===== src/rtl/wash_phase_timer.sv =====
// wash_phase_timer: times each one-hot washer phase against its programmed
// duration and holds the matching timer_* level once the phase has expired.
module wash_phase_timer #(
    parameter int CNT_W       = 16,
    parameter int PRESCALE    = 1000,
    parameter int SOAK_LOW_T  = 5,
    parameter int SOAK_HIGH_T = 10,
    parameter int WASH_LOW_T  = 8,
    parameter int WASH_HIGH_T = 15,
    parameter int RINSE_T     = 6,
    parameter int SPIN_T      = 4,
    parameter int DRAIN_T     = 3
) (
    input  logic             clk,
    input  logic             rst,
    input  logic             idle,
    input  logic             soak_low,
    input  logic             soak_high,
    input  logic             wash_low,
    input  logic             wash_high,
    input  logic             rinse,
    input  logic             spin,
    input  logic             drain,
    input  logic             stop,
    output logic             timer_soak_low,
    output logic             timer_soak_high,
    output logic             timer_wash_low,
    output logic             timer_wash_high,
    output logic             timer_rinse,
    output logic             timer_spin,
    output logic             timer_drain,
    output logic [CNT_W-1:0] remaining,
    output logic             busy,
    output logic             phase_err
);
    localparam int PW = (PRESCALE > 1) ? $clog2(PRESCALE) : 1;
    localparam logic [PW-1:0] PMAX = PW'(PRESCALE - 1);

    typedef enum logic [1:0] {IDLE, RUN, DONE, ERR} state_t;

    state_t           state;
    logic [6:0]       p, prev_p, tmr;
    logic [PW-1:0]    presc;
    logic [CNT_W-1:0] dur;
    logic             err, none, load;

    assign p    = {soak_low, soak_high, wash_low, wash_high, rinse, spin, drain};
    assign err  = ((p & (p - 7'd1)) != 7'd0) | (idle & (|p));
    assign none = idle | (p == 7'd0);
    // Leaving IDLE or ERR on a one-hot vector always loads, even if P matches prev_p.
    assign load = (p != prev_p) | (state == IDLE) | (state == ERR);
    assign {timer_soak_low, timer_soak_high, timer_wash_low, timer_wash_high,
            timer_rinse, timer_spin, timer_drain} = tmr;

    always_comb begin
        dur = p[6] ? CNT_W'(SOAK_LOW_T)  :
              p[5] ? CNT_W'(SOAK_HIGH_T) :
              p[4] ? CNT_W'(WASH_LOW_T)  :
              p[3] ? CNT_W'(WASH_HIGH_T) :
              p[2] ? CNT_W'(RINSE_T)     :
              p[1] ? CNT_W'(SPIN_T)      : CNT_W'(DRAIN_T);
    end

    always_ff @(posedge clk or negedge rst) begin
        if (!rst) begin
            state     <= IDLE;
            prev_p    <= '0;
            presc     <= '0;
            remaining <= '0;
            tmr       <= '0;
            busy      <= 1'b0;
            phase_err <= 1'b0;
        end else begin
            prev_p <= p;
            if (err) begin
                state     <= ERR;
                tmr       <= '0;
                busy      <= 1'b0;
                phase_err <= 1'b1;
            end else if (none) begin
                state     <= IDLE;
                presc     <= '0;
                remaining <= '0;
                tmr       <= '0;
                busy      <= 1'b0;
                phase_err <= 1'b0;
            end else if (load) begin
                state     <= RUN;
                remaining <= dur;
                presc     <= '0;
                tmr       <= '0;
                busy      <= 1'b1;
                phase_err <= 1'b0;
            end else if (state == RUN) begin
                if (remaining == '0) begin
                    state <= DONE;
                    tmr   <= p;
                    busy  <= 1'b0;
                end else if (!stop) begin
                    presc <= (presc == PMAX) ? '0 : presc + 1'b1;
                    if (presc == PMAX) remaining <= remaining - 1'b1;
                end
            end
        end
    end
endmodule


===== config.mk =====
export PLATFORM = ihp-sg13g2
export DESIGN_NAME = wash_phase_timer
export DESIGN_NICKNAME = d
export VERILOG_FILES = /design/src/rtl/wash_phase_timer.sv
export SDC_FILE = /design/constraint.sdc
export NUM_CORES = 1
export LEC_CHECK = 0
export BUFFER_PORTS_ARGS = -buffer_cell sg13g2_buf_2
export CAP_MARGIN = 20
export CORE_MARGIN = 30
export CORE_UTILIZATION = 38
export CTS_BUF_LIST = sg13g2_buf_2 sg13g2_buf_4 sg13g2_buf_8
export DETAILED_ROUTE_END_ITERATION = 10
export SETUP_SLACK_MARGIN = 0.15
export SLEW_MARGIN = 0
export SYNTH_ARGS = -nofsm -noshare
export SYNTH_HDL_FRONTEND = slang
export SYNTH_SLANG_ARGS = --single-unit

===== constraint.sdc =====
create_clock -name clk -period 1.5 [get_ports clk]
set_input_delay 0.3 -clock clk [delete_from_list [all_inputs] [get_ports clk]]
set_output_delay 0.3 -clock clk [all_outputs]
set_load 0.02 [all_outputs]

==> results.txt, run 1 <==
- The flow ran to the end, and the final reports show no timing, DRC or antenna violations.
* Transition time at the pin with the least slew margin: 228.4 ps
- Vias/cell: 6.372
- In this run the most critical hold path is launched from soak_low.
- After synthesis, flip-flops and latches occupy a little under half of the total area.
* Capture endpoint of the worst hold path: prev_p[6]
* Relative slew slack: 90.89%
- Area grow syn2layout: 20.46%
* Average wire length per cell after detail routing: between 20 and 25 um
- The number of clock buffers added by TritonCTS is 9.
- The number of antenna violations at the first check in global routing was 0.
* Required time at the worst-slack endpoint: 1600 ps
- Global Route Metal3 Usage: approximately 8%
- Across all hold checks on the routed design, the worst slack comes to around 190 ps.
* Post-route minimum period: roughly 1300 ps
- Vias in the first global route: 2,558
- For this design the ratio of total power to cell area is 457.2 mW/mm2.
- For this run, global-route usage on Metal4 was measured as 0%.
- The number of cells on the worst reg-to-reg path is 7.
- Synthesis produced 310 cells.
* Clock latency at the later pin of the worst-skew pair: 240 ps
* Category of the most critical setup path: in2reg
- Number of cells in the finished layout apart from fillers: 403
- Buffer depth of the longest clock path: 2
- Most common cell after layout, fill and taps aside: buf_2
- Counting the fill cells in the layout gives 754.
- Maximum clock rate: 0.7532 GHz
* Tap Count: 0
* FP Rows: 29
* Ant. Diodes: 0
- Critical register-to-register path endpoint: remaining[2]
- Share of post-route cells with drive strength above 1: a little under a quarter
- Total setup violations reported at the end of the flow: 0
- During I/O placement, the number of pins put on the boundary was 36.
- Data arrives at the worst endpoint at 1430 ps.
- Number of nets with antenna violations after detailed routing: 0
* Synthesis Warnings: 1
* Mean area per synthesized cell: 15.05 um2
* Starting utilization of the core area: 38.55%
- Clock tree sinks: 44
- Seq cells post-synth: 44
- Final-stage net count: approximately 400
- Total gr overflow: 0
- DIE HEIGHT: 170.8 um
- In this run, placement finished with an instance count of 378.
- Starting DRC count in detailed routing: 97
- Along the worst hold path, the cell count comes to 1.
- In this run the worst path has a maximum fanout of 8.
* Input/output buffers: 35
* Die extent in x: about 170 um
- In this run the clock root is driven by a buf_4.
- The number of slew-limit violations in the final report is 0.
- Worst voltage drop across the vdd grid: 5751 uV
- Summed over all layers, the routed wires come to 9.921 mm.
- GRT Total Usage: 4.754%
- Reg-to-reg setup timing slack: 220 ps
- Global routing used 11.44% of the available Metal2 tracks.
* Final cycle utilization of the critical path: 88.52%
- Final Wtd Congestion: around 0.5
* Number of nets produced by synthesis: 321
* Hold-fix buffers at CTS: 0
* Kind of end point of the critical path: flip-flop
* Number of max-fanout violations in the final report: 0
- Die Area: 0.02917 mm2
- The top cell types in the final layout, fill and taps aside, are 47 x buf_2, 44 x buf_1, 38 x a21oi_1.
- On the final layout, the worst clock skew is 9.429 ps.
- Counting distinct cell types in the post-synthesis netlist gives 31.
- Clock Pin Slew Worst Setup and Hold Paths: 40 ps
- Wire length of the first global-routing pass: between 15 and 20 mm
* Area of the core: 0.01210 mm2
- DR pass1 iterations: 4
- Once detailed placement completed, the half-perimeter wirelength came to 7.607 mm.
- The final hold violation count came to 0.
- In this run the critical register-to-register path is launched from presc[2].
- Leakage power total: between 400 and 500 nW
- Post-synthesis instance area: 0.004665 mm2
- The clock tree synthesis step divided the H-tree into 3 levels.
* Largest net degree at the start of global routing: 9
* Startpoint kind of the worst setup timing path: input port
- Remaining DRCs: 0
* RSZ-0062 raised after global routing: false
* Clock tree from TritonCTS: done
- Routed via count: 2,568
* Max-cap viol count: 0
- The path class of the tightest hold or removal check is in2reg.
- After global routing, the most crowded layer is Metal2.
==> per-stage QoR <==
step / cell area, um2 / util [%] / setup TNS (ps) / setup slack [ps] / total power, W
floorplan: 4765 / - / 0 / 136.7 / 0.001934
global placement: 5253 / 43.40 / 0 / 7.978 / 0.002056
detailed placement: 5253 / 43.40 / -44.35 / -28.47 / 0.002060
CTS: 5456 / 45.08 / 0 / 158.2 / 0.002571
global route: 5619 / 46.43 / 0 / 138.9 / 0.002685
finish: 5619 / 46.43 / 0 / 172.3 / 0.002569
==> per-layer routing <==
metal	routed length [um]	up-vias	share of wire, %
Metal4	358	3	3.6
Metal3	4617	60	47
Metal2	4910	1189	49
Metal1	-	1316	-
Metal5	34	-	0.34
==> sequential cells by signal, summed over array words and instances (netlist names) <==
register / count
tmr: 7
presc: 10
prev_p: 7
busy: 1
state: 2
remaining: 16
phase_err: 1
==> cell type report <==
class	count	area (um2)	share of cell area, %
clock inverter	4	21.77	0.3875
sequential	44	2168	38.59
clock buffer	9	130.6	2.325
timing repair buffer	99	898.1	15.98
multi-input combinational	228	2297	40.88
inverter	19	103.4	1.840
==> where the power goes <==
part	switching, W	internal (W)
combinational	0.000229	0.000146
clock	0.000262	0.000228
sequential	0.0000398	0.00166
==> cell usage after synthesis <==
cell      instances  share of area [%]
dfrbpq_1         44                 46
a21oi_1          39                7.6
nand2_1          33                5.1
o21ai_1          30                5.8
nand3_1          26                5.1
inv_1            19                2.2
nor2_1           16                2.5
nand4_1          12                2.8
buf_1            11                1.7
a21o_1            9                2.5
and2_1            9                1.8
nor3_1            8                1.6
xnor2_1           7                2.2
and3_1            6                1.6
nor4_1            6                1.4
and4_1            5                1.6
buf_2             5               0.97
mux2_1            3                1.2
nand2b_1          3               0.58
nor2b_1           3               0.58
buf_8             2                1.0
nand3b_1          2               0.54
or2_1             2               0.39
or3_1             2               0.54
or4_1             2               0.62
a221oi_1          1               0.31
and3_2            1               0.27
buf_4             1               0.31
nor3_2            1               0.35
nor4_2            1               0.47
xor2_1            1               0.31
==> cell families (layout without fill, tap and decap cells) <==
group / after synthesis / in the layout / synth area share [%]
AO/OA/AOI/OAI: 79 / 79 / 16.18
buffers and inverters: 38 / 131 / 6.223
flip-flops: 44 / 44 / 46.21
XOR/XNOR: 8 / 8 / 2.489
multiplexers: 3 / 3 / 1.167
AND/OR/NAND/NOR: 138 / 138 / 27.73
==> critical path, cell delays in order <==
cell      delay (ps)
buf_2             90
buf_1             90
nor3_1           160
a221oi_1          90
o21ai_1          150
and3_2           240
buf_2            110
nand3_1           80
o21ai_1          110
==> worst max-delay path by stage <==
stage / from / end / slack, ps / cells past startpoint
floorplan: soak_high / remaining[14] / 140 / 8
global placement: soak_high / remaining[5] / 8 / 9
detailed placement: soak_high / remaining[5] / -30 / 8
CTS: presc[2] / remaining[8] / 160 / 6
global route: soak_high / presc[1] / 140 / 9
finish: drain / presc[1] / 170 / 9
==> repair_timing <==
item,4_1_cts,5_1_grt
setup buffers,4,8
resized for setup,5,23
pin swaps,1,14
setup endpoints to repair,17,34
hold endpoints to repair,0,0
gates cloned,0,0
Power figures use the tool's default switching activity.
==> inputs of run 2 (changes only) <==
==> constraint.sdc (replaced) <==
create_clock -name clk -period 1.07 [get_ports clk]
set_input_delay 0.214 -clock clk [delete_from_list [all_inputs] [get_ports clk]]
set_output_delay 0.214 -clock clk [all_outputs]
set_load 0.02 [all_outputs]
==> run 2 against run 1 <==
Net effect: the run now ends with setup timing unresolved; utilization grew 7.6 points; final area grew 16%; register-to-register slack lost 430 ps; global-route usage grew 0.31 points; critical endpoint is now presc[5]; largest cell class unchanged.
==> results.txt, run 2 (synthesis results as in run 1) <==
* Number of max-fanout violations in the final report: 0
* Initial antenna violation count: 0
- Hold-fix buffers at CTS: 0
- At the placement stage, the worst setup path has a slack of -370.8 ps.
- Kind of end point of the critical path: flip-flop
- Total gr overflow: 0
- The routed design could run at a clock period as short as 1278 ps.
- The initialized floorplan defines 29 standard-cell rows.
* GRT Total Usage: under 10%
- In this run the worst hold path is classified as in2reg.
* Top reg by flops: remaining
* Die extent in x: 170.8 um
- Number of nets with antenna violations after detailed routing: 0
- Clock latency at the later pin of the worst-skew pair: between 200 and 250 ps
* Remaining DRCs: 0
- The wire-length estimate of the detail-placed layout is 8.390 mm.
* Final-stage net count: 480
- Share of post-route cells with drive strength above 1: a little under a third
- After detailed routing, the average wire length per cell comes to roughly 23 um.
- Largest net degree at the start of global routing: 9
- Buffer depth of the longest clock path: 2
- Clock Pin Slew Worst Setup and Hold Paths: 50 ps
- At the worst endpoint, the arrival time is between 1000 and 1500 ps.
* Critical register-to-register path endpoint: presc[5]
* Category of the most critical setup path: reg2reg
- Root buffer cell: buf_4
- Total chip power: 0.003909 W
* I/O pin total: 36
- The checks that failed: setup timing.
* Most common cell after layout, fill and taps aside: buf_1
* Vias/cell: 5.764
- Final cycle utilization of the critical path: 119.4%
- The tree built by TritonCTS fans out to 44 sinks.
- Post-Route Skew: 6.371 ps
* Total setup violations reported at the end of the flow: 37
* Worst setup path startpoint: state[0]
- Worst voltage drop across the vdd grid: 6384 uV
* Starting DRC count in detailed routing: 144
* Die Area: between 0.02 and 0.03 mm2
- Clock tree from TritonCTS: done
- Required time at the worst-slack endpoint: 1190 ps
- The first global-routing pass estimated 16.84 mm of wire.
- Registers with the most flip-flops: remaining: 16 flops, presc: 10 flops
- Relative slew slack: 91.62%
* Minimum setup slack in the final design: -207.7 ps
- Once the floorplan was initialized, standard cells occupied 38.55% of the core.
- Maximum clock rate: 0.7827 GHz
- Tap Count: 0
* Max-slew violations: 0
- The final layout contains routed wiring with a total length of 10.87 mm.
- Power per Cell Area: approximately 600 mW/mm2
- RSZ-0062 raised after global routing: true
- DR pass1 iterations: 4
* Routed via count: 2,732
- Following the worst setup path forward leads to its endpoint at presc[5].
- The worst setup path is launched from a flip-flop.
- For the pin with the worst max-slew slack, the measured transition is 210.1 ps.
- Compared with the post-synthesis result, the final layout area differs by 40.10%.
- Critical R2R Launch: state[0]
* CTS HTree Levels: 3
- Number of buffers added by the clock tree synthesis step: 9
* Highest fanout seen on the critical path: 8
- The worst register-to-register path has a setup slack of -210 ps.
- The register with the most flip-flops in the layout has 16 of them.
* Outcome: finished with violations
* Max-cap viol count: 0
- Number of cells on the worst reg-to-reg path: 7
- The final hold violation count came to 0.
- Area of the core: 0.01210 mm2
- Number of instances on the worst hold path: 1
- Leakage power total: 385.3 nW
- DIE HEIGHT: about 170 um
- At the end of routability-driven placement, the weighted congestion stood at between 0.4 and 0.5.
- Ant. Diodes: 0
* Fillers: 711
- The top cell types in the final layout, fill and taps aside, are 91 x buf_1, 55 x buf_2, 36 x dfrbpq_1.
- Input and output buffers added on the ports amount to 35.
- The via count of the first global-routing pass was 2,710.
run 2: cell count changes in the layout (fill, tap and decap cells not counted), moves of 2 or more:
| cell | previous run | this run |
|---|---|---|
| buf_1 | 44 | 91 |
| nand2_1 | 31 | 16 |
| nand2_2 | 2 | 17 |
| buf_8 | 4 | 18 |
| a21oi_1 | 38 | 25 |
| a21oi_2 | 1 | 14 |
| buf_2 | 47 | 55 |
| buf_4 | 13 | 15 |
run 2: per-stage QoR:
step | utilization [%] | instances | area [um2] | setup TNS [ps] | hold slack, ps
finish | 54.00 | 474 | 6535 | -5902 | 78.33
global route | 54.00 | 474 | 6535 | -8792 | 55.60
CTS | 52.26 | 471 | 6325 | -5920 | 64.31
detailed placement | 49.13 | 449 | 5946 | -11520 | 291.1
global placement | 49.13 | 449 | 5946 | -10820 | 283.0
floorplan | - | 310 | 4957 | -3981 | 246.2
run 2: area by class of cell:
type,count,area [um2],share of cell area [%]
clock buffer,12,157.9,2.415
clock inverter,4,21.77,0.3331
inverter,19,103.4,1.582
multi-input combinational,228,2439,37.31
sequential,44,2170,33.20
timing repair buffer,167,1644,25.15
run 2: worst min path at each step:
stage          slack [ps]         to      start
2_1_floorplan         250  prev_p[0]      drain
3_3_place_gp          280     tmr[5]     tmr[5]
3_5_place_dp          290     tmr[2]     tmr[2]
4_1_cts                60  prev_p[3]  wash_high
5_1_grt                60  prev_p[3]  wash_high
6_report               80  prev_p[3]  wash_high
run 2: timing repair:
action	4_1_cts	5_1_grt
endpoints found under the setup margin	37	47
gates resized for setup	32	29
pin swaps	31	16
setup buffers	6	3
run 2: power breakdown:
part	switching, W	total, W	internal, W
combinational	0.000407	0.000781	0.000374
sequential	0.0000341	0.00237	0.00233
clock	0.000386	0.000760	0.000374
run 2: worst max-delay path: stages, from the launching register on:
cell	delay (ps)
dfrbpq_2	200
xor2_1	120
nand4_1	180
buf_1	120
or3_1	210
buf_8	120
o21ai_1	90
a21o_1	130
run 2: layer usage:
metal / wire length [um] / track usage [%] / vias up
Metal2: 5760 / 12.47 / 1219
Metal1: - / - / 1454
Metal5: 0 / 0 / -
Metal3: 4798 / 8.230 / 59
Metal4: 314 / 0 / 0
==> inputs of run 3 (changes only) <==
--- a/config.mk
+++ b/config.mk
@@ -16,3 +16,4 @@
 export SYNTH_ARGS = -nofsm -noshare
 export SYNTH_HDL_FRONTEND = slang
 export SYNTH_SLANG_ARGS = --single-unit
+export TNS_END_PERCENT = 10
==> run 3 against run 2 <==
Net effect: the flow still finishes with violations (setup timing); cell count down 3.0%; sequential cell count stayed put; fmax down 1.6%; clock power is 9.9% lower; die area unchanged; critical path type unchanged; largest cell class unchanged.
==> results.txt, run 3 (synthesis results as in run 1) <==
* Outcome: finished with violations
- Violations in the final reports: setup timing
- CTS HTree Levels: 3
* Clock tree sinks: 44
* Area grow syn2layout: 31.74%
- Combinational logic is responsible for 17.2% of the overall power.
- Tap insertion was completed with 0 tapcells.
* Number of flip-flops under the largest register name: 16
- Total gr overflow: 0
- Hold-fix buffers at CTS: 0
- Routed via count: 2,693
- Clock Pin Slew Worst Setup and Hold Paths: approximately 50 ps
- For this design the static power due to leakage is 401.1 nW.
- Routability-driven placement finished with a final weighted congestion of ~0.50.
- Number of max-fanout violations in the final report: 0
- After detailed routing, the number of vias per cell comes to 5.854.
- Most frequent cells in the layout: 92 x buf_1, 48 x buf_2, 37 x a21oi_1
- Setup repair after global routing could not meet its margin everywhere.
* Required time at the worst-slack endpoint: 1180 ps
- I/O pin total: 36
* Detailed-routed wire length on Metal3: 4.742 mm
* Switching power of the nets: 0.0007680 W
* Arrival time of data at the critical path endpoint: 1410 ps
- Area of the multi-input gates: ~0.0023 mm2
- The clock network is responsible for between 10% and 20% of the overall power.
* Final cycle utilization of the critical path: 121.4%
* Wire length of the first global-routing pass: 16.45 mm
- The largest single stage delay on the critical path is approximately 200 ps.
- Sequential fraction of design power: 64.2%
* Number of nets with antenna violations after detailed routing: 0
- Summed over all nets, wire length on Metal4 after detailed routing comes to around 240 um.
* Worst hold slack: 125.1 ps
- Utilization of the core after routing: between 50% and 60%
- For this configuration, the core starts out at a cell density of 38.55%.
* Maximum clock rate: 0.7698 GHz
* Relative slew slack: between 80% and 90%
* Remaining DRCs: 0
* Largest net degree at the start of global routing: 9
- The clock passes through at most 2 buffers.
- Metal2 wire length: ~5.5 mm
* Registers with the most flip-flops: remaining: 16 flops, presc: 10 flops
* DR pass1 iterations: 4
* Count of buffering cells on the critical path with inverters included: 2
* Die Area: 0.02917 mm2
- The path class of the tightest hold or removal check is in2reg.
- For the worst-skew pair, the clock arrives at the later sink with an insertion delay of 230 ps.
* Root buffer cell: buf_4
* Top reg by flops: remaining
* Final sum of negative setup slack: -6228 ps
* Detailed Place HPWL: about 8.3 mm
- The count of buffers added on input and output ports is 35.
* FP Rows: 29
* Transition time at the pin with the least slew margin: 253.2 ps
- Walking the worst path, the cells encountered are xor2_1 -> nand4_1 -> buf_1 -> nor3_2 -> buf_1 -> nand3_1 -> nor4_1 -> a21o_1.
- Reg-to-reg setup timing slack: -230 ps
- Crit-path most repeated cell: buf_1
- Worst voltage drop across the vdd grid: 6175 uV
- Dividing the detail-routed wire length by the instance count gives approximately 23 um.
- The via count of the first global-routing pass is 2,697.
- The routed design has roughly 10 mm of wire.
- Clock tree from TritonCTS: done
- Category of the most critical setup path: reg2reg
* Number of buffers added by the clock tree synthesis step: 9
- The repair_antennas step left the layout with diodes totalling 0.
- The worst setup path is launched from a flip-flop.
* Max-slew violations: 0
- In this run the power density over the cells is 600.5 mW/mm2.
* Critical-path top delay cell: dfrbpq_2
* Share of post-route cells with drive strength above 1: 22.17%
- Most common cell after layout, fill and taps aside: buf_1
* Post-Route Skew: 5.025 ps
- In this run the worst path has a maximum fanout of 3.
- The final layout contains ~470 nets.
* GRT Total Usage: 4.948%
- Internal power comes to ~0.003 W.
* DIE HEIGHT: 170.8 um
- Max-cap viol count: 0
- Starting DRC count in detailed routing: 103
- Minimum setup slack in the final design: -229.0 ps
- Kind of end point of the critical path: flip-flop
* Area of the core: 0.01210 mm2
* Initial antenna violation count: 0
* Fillers: 739
- The sequential cells in the finished layout cover a total of between 0.002 and 0.0025 mm2.
* Switching share of power: 20.81%
- Summing internal, switching and leakage power gives 0.003691 W.
* Post-route minimum period: 1299 ps
- Die extent in x: 170.8 um
- In this design, the largest share of critical-path delay is due to simple AND/OR/NAND/NOR gates.
- Before CTS, the worst setup slack after placement is -417.4 ps.
* Endpoints failing hold: 0
* Total setup violations reported at the end of the flow: 37
==> run 3: changes by cell type in the layout (fill, tap and decap cells not counted), moves of 2 or more <==
| cell | change |
|---|---|
| nand2_1 | +14 |
| nand2_2 | -14 |
| a21oi_1 | +12 |
| a21oi_2 | -12 |
| buf_8 | -10 |
| buf_2 | -7 |
| and3_1 | +2 |
| and3_2 | -2 |
| buf_4 | +2 |
==> run 3: power groups by stage <==
stage | clock [W] | sequential, W | combinational, W
after floorplan | 0 | 0.00245 | 0.000283
after CTS | 0.000713 | 0.00237 | 0.000629
final | 0.000685 | 0.00237 | 0.000634
after global placement | 0 | 0.00239 | 0.000605
after global routing | 0.000786 | 0.00237 | 0.000703
after detailed placement | 0 | 0.00240 | 0.000613
==> run 3: cell type report <==
class / count / area share [%]
flip-flops and latches: 44 / 35.31
clock inverters: 4 / 0.3543
clock buffers: 9 / 2.126
inverters: 19 / 1.683
multi-input cells: 228 / 37.61
repair buffers: 156 / 22.91
==> run 3: final timing paths <==
check,from,end,depth (start not counted)
min in group asynchronous,rst,presc[3],1
setup reg to reg,state[0],presc[0],8
setup / recovery,state[0],presc[0],8
hold reg to reg,tmr[4],tmr[4],2
max in group asynchronous,rst,remaining[14],3
hold / removal,soak_high,prev_p[5],1
==> run 3: per-stage QoR <==
step	instances	area, um2
after floorplan	310	4806
after global placement	443	5846
after detailed placement	443	5846
after CTS	459	6080
after global routing	460	6145
final	460	6145
==> run 3: repair_timing <==
| item | 4_1_cts | 5_1_grt |
|---|---|---|
| gates resized for setup | 15 | 13 |
| pin swaps | 20 | 10 |
| endpoints found under the setup margin | 38 | 46 |
| setup buffers | 3 | 1 |
==> run 3: routing by layer <==
layer | vias up | global-route usage (%) | part of all wire [%]
Metal3 | 70 | 8.230 | 45
Metal5 | - | 0 | 0.038
Metal4 | 2 | 0 | 2.3
Metal1 | 1428 | - | -
Metal2 | 1193 | 11.96 | 52
